$ cat src/rtl/ber_window_monitor.sv
// rtl/ber_window_monitor.sv - windowed bit-error-rate statistics over aligned 64-bit words
module ber_window_monitor #(
    parameter int WIN_W  = 32,
    parameter int ACC_W  = 40,
    parameter int SETTLE = 16
) (
    input  logic             clk,
    input  logic             reset,
    input  logic             i_start,
    input  logic             i_abort,
    input  logic [WIN_W-1:0] i_win_len,
    input  logic             i_aligned,
    input  logic [6:0]       i_err_cnt,
    output logic             o_busy,
    output logic             o_done,
    output logic             o_aborted,
    output logic [WIN_W-1:0] o_words_counted,
    output logic [ACC_W-1:0] o_bit_err_total,
    output logic [WIN_W-1:0] o_err_words,
    output logic [6:0]       o_max_burst,
    output logic [WIN_W-1:0] o_first_err_idx,
    output logic [7:0]       o_unlock_events,
    output logic             o_lock_lost
);

    localparam int SET_W = (SETTLE < 1) ? 1 : $clog2(SETTLE + 1);
    localparam logic [SET_W-1:0] SETTLE_V = SET_W'(SETTLE);

    typedef enum logic [1:0] {
        S_IDLE      = 2'd0,
        S_WAIT_LOCK = 2'd1,
        S_MEASURE   = 2'd2,
        S_DONE      = 2'd3
    } state_t;

    state_t             r_state;
    state_t             w_next;
    logic [WIN_W-1:0]   r_win_len;
    logic [SET_W-1:0]   r_settle;
    logic               r_prev_al;
    logic               r_busy;
    logic               r_done;
    logic               r_aborted;
    logic [WIN_W-1:0]   r_words;
    logic [ACC_W-1:0]   r_total;
    logic [WIN_W-1:0]   r_err_words;
    logic [6:0]         r_max;
    logic [WIN_W-1:0]   r_first;
    logic [7:0]         r_unl;
    logic               r_lost;

    logic               w_start_ok;
    logic               w_abort_ok;
    logic               w_word;
    logic               w_last_word;
    logic [WIN_W-1:0]   w_words_inc;
    logic [ACC_W:0]     w_sum;

    // abort always beats start; start is only honoured when no window is running
    assign w_start_ok  = i_start && !i_abort && (r_state == S_IDLE || r_state == S_DONE);
    assign w_abort_ok  = i_abort && (r_state == S_WAIT_LOCK || r_state == S_MEASURE);
    assign w_word      = (r_state == S_MEASURE) && i_aligned && !i_abort;
    assign w_words_inc = r_words + WIN_W'(1);
    assign w_last_word = w_word && (w_words_inc == r_win_len);
    assign w_sum       = {1'b0, r_total} + (ACC_W+1)'(i_err_cnt);

    // state register
    always_ff @(posedge clk) begin
        if (reset) r_state <= S_IDLE;
        else       r_state <= w_next;
    end

    // next-state logic: settle wait, word counting, abort
    always_comb begin
        w_next = r_state;
        case (r_state)
            S_IDLE, S_DONE: begin
                if (w_start_ok) w_next = (SETTLE == 0) ? S_MEASURE : S_WAIT_LOCK;
            end
            S_WAIT_LOCK: begin
                if (i_abort)                  w_next = S_IDLE;
                else if (r_settle == SETTLE_V) w_next = S_MEASURE;
            end
            S_MEASURE: begin
                if (i_abort)          w_next = S_IDLE;
                else if (w_last_word) w_next = S_DONE;
            end
            default: w_next = S_IDLE;
        endcase
    end

    // registered status flags derived from the upcoming state
    always_ff @(posedge clk) begin
        if (reset) begin
            r_busy <= 1'b0;
            r_done <= 1'b0;
        end else begin
            r_busy <= (w_next == S_WAIT_LOCK) || (w_next == S_MEASURE);
            r_done <= (w_next == S_DONE);
        end
    end

    // window statistics, settle counter and unlock detection
    always_ff @(posedge clk) begin
        if (reset) begin
            r_win_len   <= WIN_W'(1);
            r_settle    <= '0;
            r_prev_al   <= 1'b1;
            r_aborted   <= 1'b0;
            r_words     <= '0;
            r_total     <= '0;
            r_err_words <= '0;
            r_max       <= '0;
            r_first     <= '1;
            r_unl       <= '0;
            r_lost      <= 1'b0;
        end else if (w_start_ok) begin
            r_win_len   <= (i_win_len == '0) ? WIN_W'(1) : i_win_len;
            r_settle    <= '0;
            r_prev_al   <= 1'b1;
            r_aborted   <= 1'b0;
            r_words     <= '0;
            r_total     <= '0;
            r_err_words <= '0;
            r_max       <= '0;
            r_first     <= '1;
            r_unl       <= '0;
            r_lost      <= 1'b0;
        end else begin
            if (w_abort_ok) r_aborted <= 1'b1;

            if (r_state == S_WAIT_LOCK && !i_abort && r_settle != SETTLE_V)
                r_settle <= i_aligned ? r_settle + 1'b1 : '0;

            // previous-aligned sits at 1 outside MEASURE so entry starts clean
            if (r_state != S_MEASURE) begin
                r_prev_al <= 1'b1;
            end else if (!i_abort) begin
                r_prev_al <= i_aligned;
                if (r_prev_al && !i_aligned) begin
                    if (r_unl != 8'hFF) r_unl <= r_unl + 8'd1;
                    r_lost <= 1'b1;
                end
            end

            if (w_word) begin
                if (i_err_cnt != 7'd0 && r_first == '1) r_first <= r_words;
                r_words <= w_words_inc;
                r_total <= w_sum[ACC_W] ? '1 : w_sum[ACC_W-1:0];
                if (i_err_cnt != 7'd0) r_err_words <= r_err_words + WIN_W'(1);
                if (i_err_cnt > r_max) r_max <= i_err_cnt;
            end
        end
    end

    assign o_busy          = r_busy;
    assign o_done          = r_done;
    assign o_aborted       = r_aborted;
    assign o_words_counted = r_words;
    assign o_bit_err_total = r_total;
    assign o_err_words     = r_err_words;
    assign o_max_burst     = r_max;
    assign o_first_err_idx = r_first;
    assign o_unlock_events = r_unl;
    assign o_lock_lost     = r_lost;

endmodule

$ cat config.mk
export PLATFORM = asap7
export DESIGN_NAME = ber_window_monitor
export DESIGN_NICKNAME = d
export VERILOG_FILES = /design/src/rtl/ber_window_monitor.sv
export SDC_FILE = /design/constraint.sdc
export NUM_CORES = 1
export LEC_CHECK = 0
export ABC_AREA = 1
export BUFFER_PORTS_ARGS = -buffer_cell BUFx2_ASAP7_75t_R
export CORE_UTILIZATION = 60
export CORNER = BC
export CTS_BUF_LIST = BUFx4_ASAP7_75t_R
export DETAILED_ROUTE_END_ITERATION = 8
export PLACE_DENSITY = 0.95
export SYNTH_ARGS = -nofsm -noshare
export SYNTH_HDL_FRONTEND = slang
export SYNTH_SLANG_ARGS = --single-unit
$ cat constraint.sdc
# times in ps, capacitances in fF
create_clock -name clk -period 470 [get_ports clk]
set_input_delay 23.5 -clock clk [delete_from_list [all_inputs] [get_ports clk]]
set_output_delay 23.5 -clock clk [all_outputs]
set_load 3 [all_outputs]
==> results of run 1 <==
==> worst paths after layout <==
path | cells after the start | end | start
min | 3 | r_prev_al$_SDFFE_PP1N_ | reset
max reg2reg | 19 | o_bit_err_total[35]$_SDFFE_PP0P_ | o_bit_err_total[0]$_SDFFE_PP0P_
max | 19 | o_bit_err_total[35]$_SDFFE_PP0P_ | o_bit_err_total[0]$_SDFFE_PP0P_
min reg2reg | 1 | r_win_len[0]$_SDFFE_PP1P_ | r_win_len[0]$_SDFFE_PP1P_
==> cells by family (layout without fill, tap and decap cells) <==
family	Yosys count	in the layout	synth area share, %
and+or+nand+nor	445	445	26.60
DFF	195	195	34.85
adders and majority gates	3	3	0.3307
AOI/OAI and AO/OA	349	349	23.07
buffers and inverters	289	567	8.829
xor gates and xnor gates	64	64	6.318
==> report_power, final <==
| part | switching, mW | internal (mW) |
|---|---|---|
| registers | 0.00360 | 0.628 |
| clock network | 0.260 | 0.117 |
| logic | 0.0459 | 0.0409 |
==> flip-flops by register name (all words and copies together) (netlist names) <==
register and count:
o_first_err_idx 32, r_win_len 32, o_err_words 32, o_aborted 1, o_unlock_events 8, r_prev_al 1, o_bit_err_total 40, o_busy 1
o_lock_lost 1, o_done 1, r_settle 5, o_max_burst 7, r_state 2, o_words_counted 32
==> layout make-up <==
type | instances | area [um2] | share of cell area (%)
clock inverter | 15 | 3.047 | 1.609
sequential | 195 | 56.86 | 30.02
timing repair buffer | 295 | 21.72 | 11.47
tap | 120 | 3.499 | 1.847
multi-input combinational | 861 | 91.94 | 48.54
inverter | 240 | 10.60 | 5.596
clock buffer | 17 | 1.735 | 0.9160
==> critical path, stage by stage, from the launching register on <==
cell and delay (ps):
DFFHQNx1 39, INVx1 12, NAND2x1 13, FAx1 18, INVx1 18, FAx1 16
INVx1 13, NOR2x1 12, OA21x2 20, NAND2x1 13, AOI21x1 12, NAND2x1 18
NOR2x2 15, NAND2x2 20, NOR2x2 16, NAND2x1 13, NOR2x1 36, INVx1 34
OA21x2 22, AOI21x1 7
==> Yosys cell counts (19+ instances only) <==
library cell | instances | share of area, %
AND2x2 | 38 | 2.0
NOR2x1 | 128 | 6.9
INVx1 | 236 | 6.3
XOR2x2 | 58 | 5.7
DFFHQNx1 | 195 | 35
AND4x1 | 19 | 1.2
AO21x1 | 122 | 6.5
AOI21x1 | 73 | 5.2
AO22x1 | 34 | 2.7
AND3x1 | 59 | 3.2
NAND3x1 | 20 | 2.0
OAI21x1 | 26 | 1.9
NAND2x1 | 109 | 5.8
OA21x2 | 62 | 3.9
BUFx2 | 43 | 1.9
==> routing by layer <==
metal	routed length, um	vias to the layer above	global-route usage, %
M1	-	4920	-
M2	1231	6749	27.83
M3	1829	917	26.50
M4	447	135	3.969
M5	137	0	3.711
M6	0	0	0
M7	0	-	0
==> per-stage QoR <==
stage | util, % | hold WS (ps) | instance area [um2] | setup WS, ps | total power [mW]
after floorplan | - | 27.88 | 163.2 | 137.0 | 0.7108
after global placement | 66.96 | 36.40 | 178.1 | 105.3 | 0.7250
after detailed placement | 66.96 | 37.22 | 178.1 | 96.47 | 0.7260
after CTS | 71.20 | 0.006023 | 189.3 | 97.22 | 1.092
after global routing | 71.22 | 0.1566 | 189.4 | 80.05 | 1.115
final | 71.22 | 2.873 | 189.4 | 95.44 | 1.096
==> impl_metrics.json, run 1 <==
{
  "die_h_um": 18.49,
  "portBuffers": 198,
  "grt_pass1_vias": 11910,
  "powerDensity_nw_per_um2": 5788,
  "yosysSeqAreaShare_pct": 34.85,
  "die_w_um": 18.49,
  "finClkSkew_ps": 5.994,
  "synth-main-ff-cell": "DFFHQNx1",
  "max-slew-margin-rel_pct": 42.24,
  "cts_hold_buf": 89,
  "antenna_left": 0,
  "hold_viol": 0,
  "min_period_ps": 374.6,
  "htreeDepth": 4,
  "clk_latency_ps": 60,
  "fin_cells": 1743,
  "hpwl_mm": 2.688,
  "dp.cells": 1621,
  "rsz0062_at_grt": "false",
  "crit_type": "register to register",
  "first_iter_violations": 318,
  "post_drt_wl_per_cell_um": 2.092,
  "synth_fp_nets": 1391,
  "gp_congestion": 0.6046,
  "fp-row-count": 60,
  "final_nets": 1656,
  "fmax_mhz": 2670,
  "nFillCells": 1163,
  "initial_utilization_pct": 61.35,
  "antenna_cells": 0,
  "postCtsSetupBuffers": 0,
  "finalSetupViolCount": 0,
  "drt-total-wl_mm": 3.646,
  "root_buffer": "BUFx4",
  "finalCritPeriodShare_pct": 79.69,
  "slew_viol_final": 0,
  "drive_gt1_share_pct": 33.15,
  "cts_tree": "built",
  "grt_pass1_wl_mm": 5.768,
  "syn_area_um2": 163.2,
  "p_leak_nw": 120.7,
  "grt_use_total_pct": 12.74,
  "status": "completed",
  "final_common_cell": "BUFx2",
  "cap_violations": 0,
  "ys_types": 38,
  "route.detailed.drc": 0,
  "vdd_drop_max_mv": 2.870,
  "ys_ff_latch": 195,
  "cts_made_buffers": 17,
  "start_kind": "register",
  "vias": 12720,
  "endpoint_kind": "register",
  "worst_pin_slew_ps": 184.8,
  "cts.sinks": 195,
  "cp.required_ps": 526,
  "overflow": 0,
  "core_um2": 265.9,
  "viasPerCell": 7.298,
  "clk_path_buf_depth": 2,
  "synthArstFlopShare_pct": 0,
  "path_max_fanout": 10,
  "dieArea_um2": 341.8,
  "path_clk_slew_ps": 27,
  "hp-class": "primary input to register",
  "setup_tns_ps": 0,
  "synth_cells": 1345,
  "first_pass_iters": 4,
  "yosys_warnings": 1,
  "num_io_pins": 199,
  "r2r_slack_ps": 95,
  "layout_common_cells": "BUFx2, INVx1, DFFHQNx1, NOR2x1, AO21x1",
  "area_delta_synth_final_pct": 16.10,
  "cts_resized": 0,
  "grt_max_degree": 72,
  "syn_area_per_cell_um2": 0.1213,
  "arrival_ps": 430
}
No activity file was read; power rests on OpenSTA's default activity.
==> run 2, diff against run 1 <==
--- a/config.mk
+++ b/config.mk
@@ -7,11 +7,11 @@
 export LEC_CHECK = 0
 export ABC_AREA = 1
 export BUFFER_PORTS_ARGS = -buffer_cell BUFx2_ASAP7_75t_R
-export CORE_UTILIZATION = 60
+export CORE_UTILIZATION = 59
 export CORNER = BC
 export CTS_BUF_LIST = BUFx4_ASAP7_75t_R
 export DETAILED_ROUTE_END_ITERATION = 8
-export PLACE_DENSITY = 0.95
+export PLACE_DENSITY = 0.94
 export SYNTH_ARGS = -nofsm -noshare
 export SYNTH_HDL_FRONTEND = slang
 export SYNTH_SLANG_ARGS = --single-unit
==> constraint.sdc (replaced) <==
# times in ps, capacitances in fF
create_clock -name clk -period 390 [get_ports clk]
set_input_delay 19.5 -clock clk [delete_from_list [all_inputs] [get_ports clk]]
set_output_delay 19.5 -clock clk [all_outputs]
set_load 3 [all_outputs]
==> impl_metrics.json, run 2 (synthesized netlist as in run 1, its figures left out) <==
{
  "slew_viol_final": 0,
  "dr_wl_m3_mm": 1.836,
  "postCtsSetupBuffers": 0,
  "cap_violations": 0,
  "min_period_ps": 373.9,
  "crit_type": "register to register",
  "cts.sinks": 195,
  "htreeDepth": 4,
  "cpMaxStageDelayCell": "DFFHQNx1",
  "antenna_cells": 0,
  "core_um2": 273.0,
  "grt_pass1_wl_mm": 5.829,
  "cts_tree": "built",
  "path_max_fanout": 13,
  "dp.cells": 1626,
  "initial_utilization_pct": 59.75,
  "clk_path_buf_depth": 2,
  "start_kind": "register",
  "fmax_mhz": 2675,
  "cts_made_buffers": 17,
  "cp.required_ps": 446,
  "dieArea_um2": 347.0,
  "route.detailed.drc": 0,
  "utilization_pct": 70.47,
  "layout_common_cells": "BUFx2, INVx1, DFFHQNx1, NOR2x1, AO21x1",
  "max-slew-margin-rel_pct": 47.17,
  "arrival_ps": 430,
  "vias": 12990,
  "nFillCells": 1174,
  "worst_pin_slew_ps": 169.1,
  "path_clk_slew_ps": 29,
  "gp_congestion": 0.5898,
  "drt-total-wl_mm": 3.690,
  "hp-class": "primary input to register",
  "overflow": 0,
  "post_drt_wl_per_cell_um": 2.080,
  "final_common_cell": "BUFx2",
  "vdd_drop_max_mv": 3.529,
  "viasPerCell": 7.322,
  "rsz0062_at_grt": "false",
  "fin_cells": 1774,
  "setup_tns_ps": 0,
  "drive_gt1_share_pct": 34.32,
  "root_buffer": "BUFx4",
  "hpwl_mm": 2.672,
  "p_leak_nw": 123.3,
  "clk_latency_ps": 63,
  "max_stage_delay_ps": 40,
  "die_h_um": 18.63,
  "first_pass_iters": 4,
  "endpoint_kind": "register",
  "finalPower_mw": 1.370,
  "hold_ws_ps": 4.492,
  "first_iter_violations": 353,
  "grt_use_total_pct": 12.78,
  "grt_max_degree": 95,
  "crit_chain": "INVx1, NAND2x1, FAx1, INVx1, FAx1, INVx1, NOR2x1, OA21x2, NAND2x1, AOI21x1, NAND2x1, NOR2x2, NAND2x2, NOR2x2, NAND2x1, NOR2x1, INVx1, OA21x2, AOI21x1",
  "finalCritPeriodShare_pct": 95.86,
  "final_nets": 1685,
  "fp-row-count": 61,
  "powerDensity_nw_per_um2": 7118,
  "finalSetupViolCount": 0,
  "area_delta_synth_final_pct": 17.94,
  "grt_pass1_vias": 12080,
  "antenna_left": 0,
  "largest_reg_flops": 40,
  "hold_viol": 0,
  "wl_m4_um": 410,
  "portBuffers": 198,
  "m2Wirelength_mm": 1.288,
  "num_io_pins": 199,
  "die_w_um": 18.63,
  "finClkSkew_ps": 7.890,
  "status": "completed"
}
[run 2: cell types whose count changed in the layout (fill, tap and decap cells not counted)]
cell / previous run / this run
INVx4: 3 / 1
INVx3: 4 / 2
BUFx3: 5 / 7
INVx8: 1 / 2
INVx5: 1 / 3
CKINVDCx8: 2 / 1
BUFx2: 288 / 314
CKINVDCx11: 0 / 1
CKINVDCx10: 0 / 4
CKINVDCx5p33: 4 / 2
BUFx6f: 2 / 3
INVx6: 1 / 0
[run 2: area by class of cell]
| type | instances | area (um2) | area share (%) |
|---|---|---|---|
| Multi-Input combinational cell | 861 | 91.94 | 47.78 |
| Sequential cell | 195 | 56.86 | 29.55 |
| Timing Repair Buffer | 324 | 23.94 | 12.44 |
| Inverter | 240 | 10.60 | 5.509 |
| Clock inverter | 15 | 3.776 | 1.963 |
| Tap cell | 122 | 3.558 | 1.849 |
| Clock buffer | 17 | 1.735 | 0.9017 |
[run 2: timing repair]
item | 4_1_cts | 5_1_grt
hold buffers | 116 | 0
gates resized for setup | 0 | 0
hold endpoints to repair | 49 | 0
[run 2: worst paths after layout]
check / end / depth (start not counted) / slack [ps] / start
worst min-delay path: o_max_burst[2]$_SDFFE_PP0P_ / 4 / 4 / i_err_cnt[2]
worst max register to register: o_bit_err_total[28]$_SDFFE_PP0P_ / 19 / 16 / o_bit_err_total[0]$_SDFFE_PP0P_
worst max-delay path: o_bit_err_total[28]$_SDFFE_PP0P_ / 19 / 16 / o_bit_err_total[0]$_SDFFE_PP0P_
worst min register to register: r_win_len[0]$_SDFFE_PP1P_ / 1 / 39 / r_win_len[0]$_SDFFE_PP1P_
[run 2: critical path: cells and delay by family, from the launching register on]
kind	cells	cell delay, ps
and+or+nand+nor	9	151
buffers and inverters	4	78
AOI/OAI and AO/OA	4	62
DFF	1	40
adders and majority gates	2	33
[run 2: metrics by stage]
stage | setup WS (ps) | area [um2]
global placement | 28.88 | 178.4
finish | 16.13 | 192.4
CTS | 18.90 | 192.4
floorplan | 56.96 | 163.2
global route | 1.011 | 192.4
detailed placement | 19.51 | 178.4
[run 2: layer usage]
metal  global-route usage (%)  part of all wire [%]  up-vias
M1                          -                     -     4977
M6                          0                     0        0
M3                      26.75                    50      925
M7                          0                     0        -
M5                      3.688                   4.2        0
M2                      28.21                    35     6906
M4                      3.704                    11      182
[run 2: power by group]
part           internal [mW]  total (mW)  switching (mW)
clock                  0.156       0.498           0.343
combinational         0.0530       0.110          0.0564
sequential             0.757       0.762         0.00450
==> run 3, diff against run 2 <==
--- a/config.mk
+++ b/config.mk
@@ -7,7 +7,9 @@
 export LEC_CHECK = 0
 export ABC_AREA = 1
 export BUFFER_PORTS_ARGS = -buffer_cell BUFx2_ASAP7_75t_R
-export CORE_UTILIZATION = 59
+export CELL_PAD_IN_SITES_DETAIL_PLACEMENT = 0
+export CELL_PAD_IN_SITES_GLOBAL_PLACEMENT = 2
+export CORE_UTILIZATION = 38
 export CORNER = BC
 export CTS_BUF_LIST = BUFx4_ASAP7_75t_R
 export DETAILED_ROUTE_END_ITERATION = 8
==> impl_metrics.json, run 3 (synthesized netlist as in run 1, its figures left out) <==
{
  "clk_latency_ps": 66,
  "r2r_slack_ps": 30,
  "finalSetupViolCount": 0,
  "p_leak_nw": 124.1,
  "status": "completed",
  "clk_path_buf_depth": 2,
  "fin_cells": 1840,
  "hold_viol": 0,
  "gp_congestion": 0.6180,
  "final_common_cell": "BUFx2",
  "crit_type": "register to register",
  "root_buffer": "BUFx4",
  "largest_reg_flops": 40,
  "cp.required_ps": 440,
  "overflow": 0,
  "cts_tree": "built",
  "cap_violations": 0,
  "portBuffers": 198,
  "hpwl_mm": 2.950,
  "vdd_drop_max_mv": 2.693,
  "utilization_pct": 45.82,
  "min_from": "i_win_len[2]",
  "endpoint_kind": "register",
  "cts.sinks": 195,
  "grt_max_degree": 95,
  "cts_hold_buf": 128,
  "final_nets": 1722,
  "worst_pin_slew_ps": 239.4,
  "cts_resized": 0,
  "die_w_um": 22.72,
  "powerDensity_nw_per_um2": 6739,
  "finClkSkew_ps": 7.055,
  "path_max_fanout": 9,
  "start_kind": "register",
  "drive_gt1_share_pct": 35.72,
  "num_io_pins": 199,
  "dieArea_um2": 516.2,
  "vias": 12570,
  "setup_tns_ps": 0,
  "arrival_ps": 410,
  "drt-total-wl_mm": 3.947,
  "layout_common_cells": "BUFx2, INVx1, DFFHQNx1, NOR2x1, AO21x1",
  "min_period_ps": 360.1,
  "core_um2": 424.4,
  "post_drt_wl_per_cell_um": 2.145,
  "grt_pass1_wl_mm": 6.058,
  "fmax_mhz": 2777,
  "die_h_um": 22.72,
  "slew_viol_final": 0,
  "rr_worst_depth": 16,
  "dp_slack_ps": 42.25,
  "max-slew-margin-rel_pct": 25.17,
  "first_pass_iters": 4,
  "hp-class": "primary input to register",
  "antenna_left": 0,
  "dp.cells": 1657,
  "path_clk_slew_ps": 23,
  "grt_pass1_vias": 11740,
  "cts_made_buffers": 17,
  "rsz0062_at_grt": "false",
  "min_to": "r_win_len[2]$_SDFFE_PP0P_",
  "route.detailed.drc": 0,
  "setup_ws_ps": 29.85,
  "reg2reg_from": "o_bit_err_total[0]$_SDFFE_PP0P_",
  "viasPerCell": 6.830,
  "grt_use_total_pct": 9.326,
  "htreeDepth": 4,
  "finalCritPeriodShare_pct": 92.35,
  "postCtsSetupBuffers": 0,
  "fp-row-count": 76,
  "area_delta_synth_final_pct": 19.18,
  "whs_path_depth": 5,
  "initial_utilization_pct": 38.44,
  "antenna_cells": 0,
  "first_iter_violations": 246,
  "r2r-end": "o_bit_err_total[29]$_SDFFE_PP0P_"
}
[run 3: worst max path at each step]
stage                                     from                          endpoint  slack, ps  depth (start not counted)
3_5_place_dp   o_bit_err_total[0]$_SDFFE_PP0P_  o_bit_err_total[29]$_SDFFE_PP0P_         42                         16
2_1_floorplan  o_bit_err_total[0]$_SDFFE_PP0P_  o_bit_err_total[29]$_SDFFE_PP0P_         57                         16
4_1_cts        o_bit_err_total[0]$_SDFFE_PP0P_  o_bit_err_total[29]$_SDFFE_PP0P_         35                         16
3_3_place_gp   o_bit_err_total[0]$_SDFFE_PP0P_  o_bit_err_total[29]$_SDFFE_PP0P_         47                         16
5_1_grt        o_bit_err_total[0]$_SDFFE_PP0P_  o_bit_err_total[29]$_SDFFE_PP0P_         19                         16
6_report       o_bit_err_total[0]$_SDFFE_PP0P_  o_bit_err_total[29]$_SDFFE_PP0P_         30                         16
[run 3: cell type report]
type	count	area (um2)
clock inverter	13	2.056
tap	152	4.432
multi-input combinational	861	91.94
clock buffer	18	1.837
inverter	240	10.60
timing repair buffer	361	26.71
sequential	195	56.86
fill	2215	230.0
[run 3: metal layers]
metal / GRT usage (%) / vias to the layer above / wire (um)
M2: 21.43 / 6790 / 1628
M3: 18.41 / 618 / 1867
M7: 0 / - / 0
M4: 3.409 / 109 / 346
M1: - / 5051 / -
M6: 0 / 0 / 0
M5: 2.302 / 0 / 104
[run 3: critical path, stage by stage (launching register included)]
cell	delay, ps
DFFHQNx1	37
INVx1	14
NAND2x1	11
FAx1	20
INVx1	17
FAx1	20
INVx1	13
NOR2x1	11
OA21x2	18
NAND2x1	10
AOI21x1	15
AND3x1	36
NAND2x1	28
NOR3x1	42
AND3x1	29
NOR2x1	9
AOI21x1	10
[run 3: stage by stage]
stage | instance area [um2] | hold WS, ps | power (mW)
6_report | 194.4 | 6.708 | 1.310
5_1_grt | 194.4 | 0.2689 | 1.348
4_1_cts | 192.7 | 0.05994 | 1.313
3_5_place_dp | 179.5 | 36.54 | 0.8778
3_3_place_gp | 179.5 | 36.33 | 0.8773
2_1_floorplan | 163.2 | 23.88 | 0.8566
[run 3: where the power goes]
group	switching (mW)	internal [mW]	total (mW)
logic	0.0586	0.0599	0.119
registers	0.00419	0.757	0.761
clock network	0.295	0.135	0.431
total	0.358	0.952	1.31
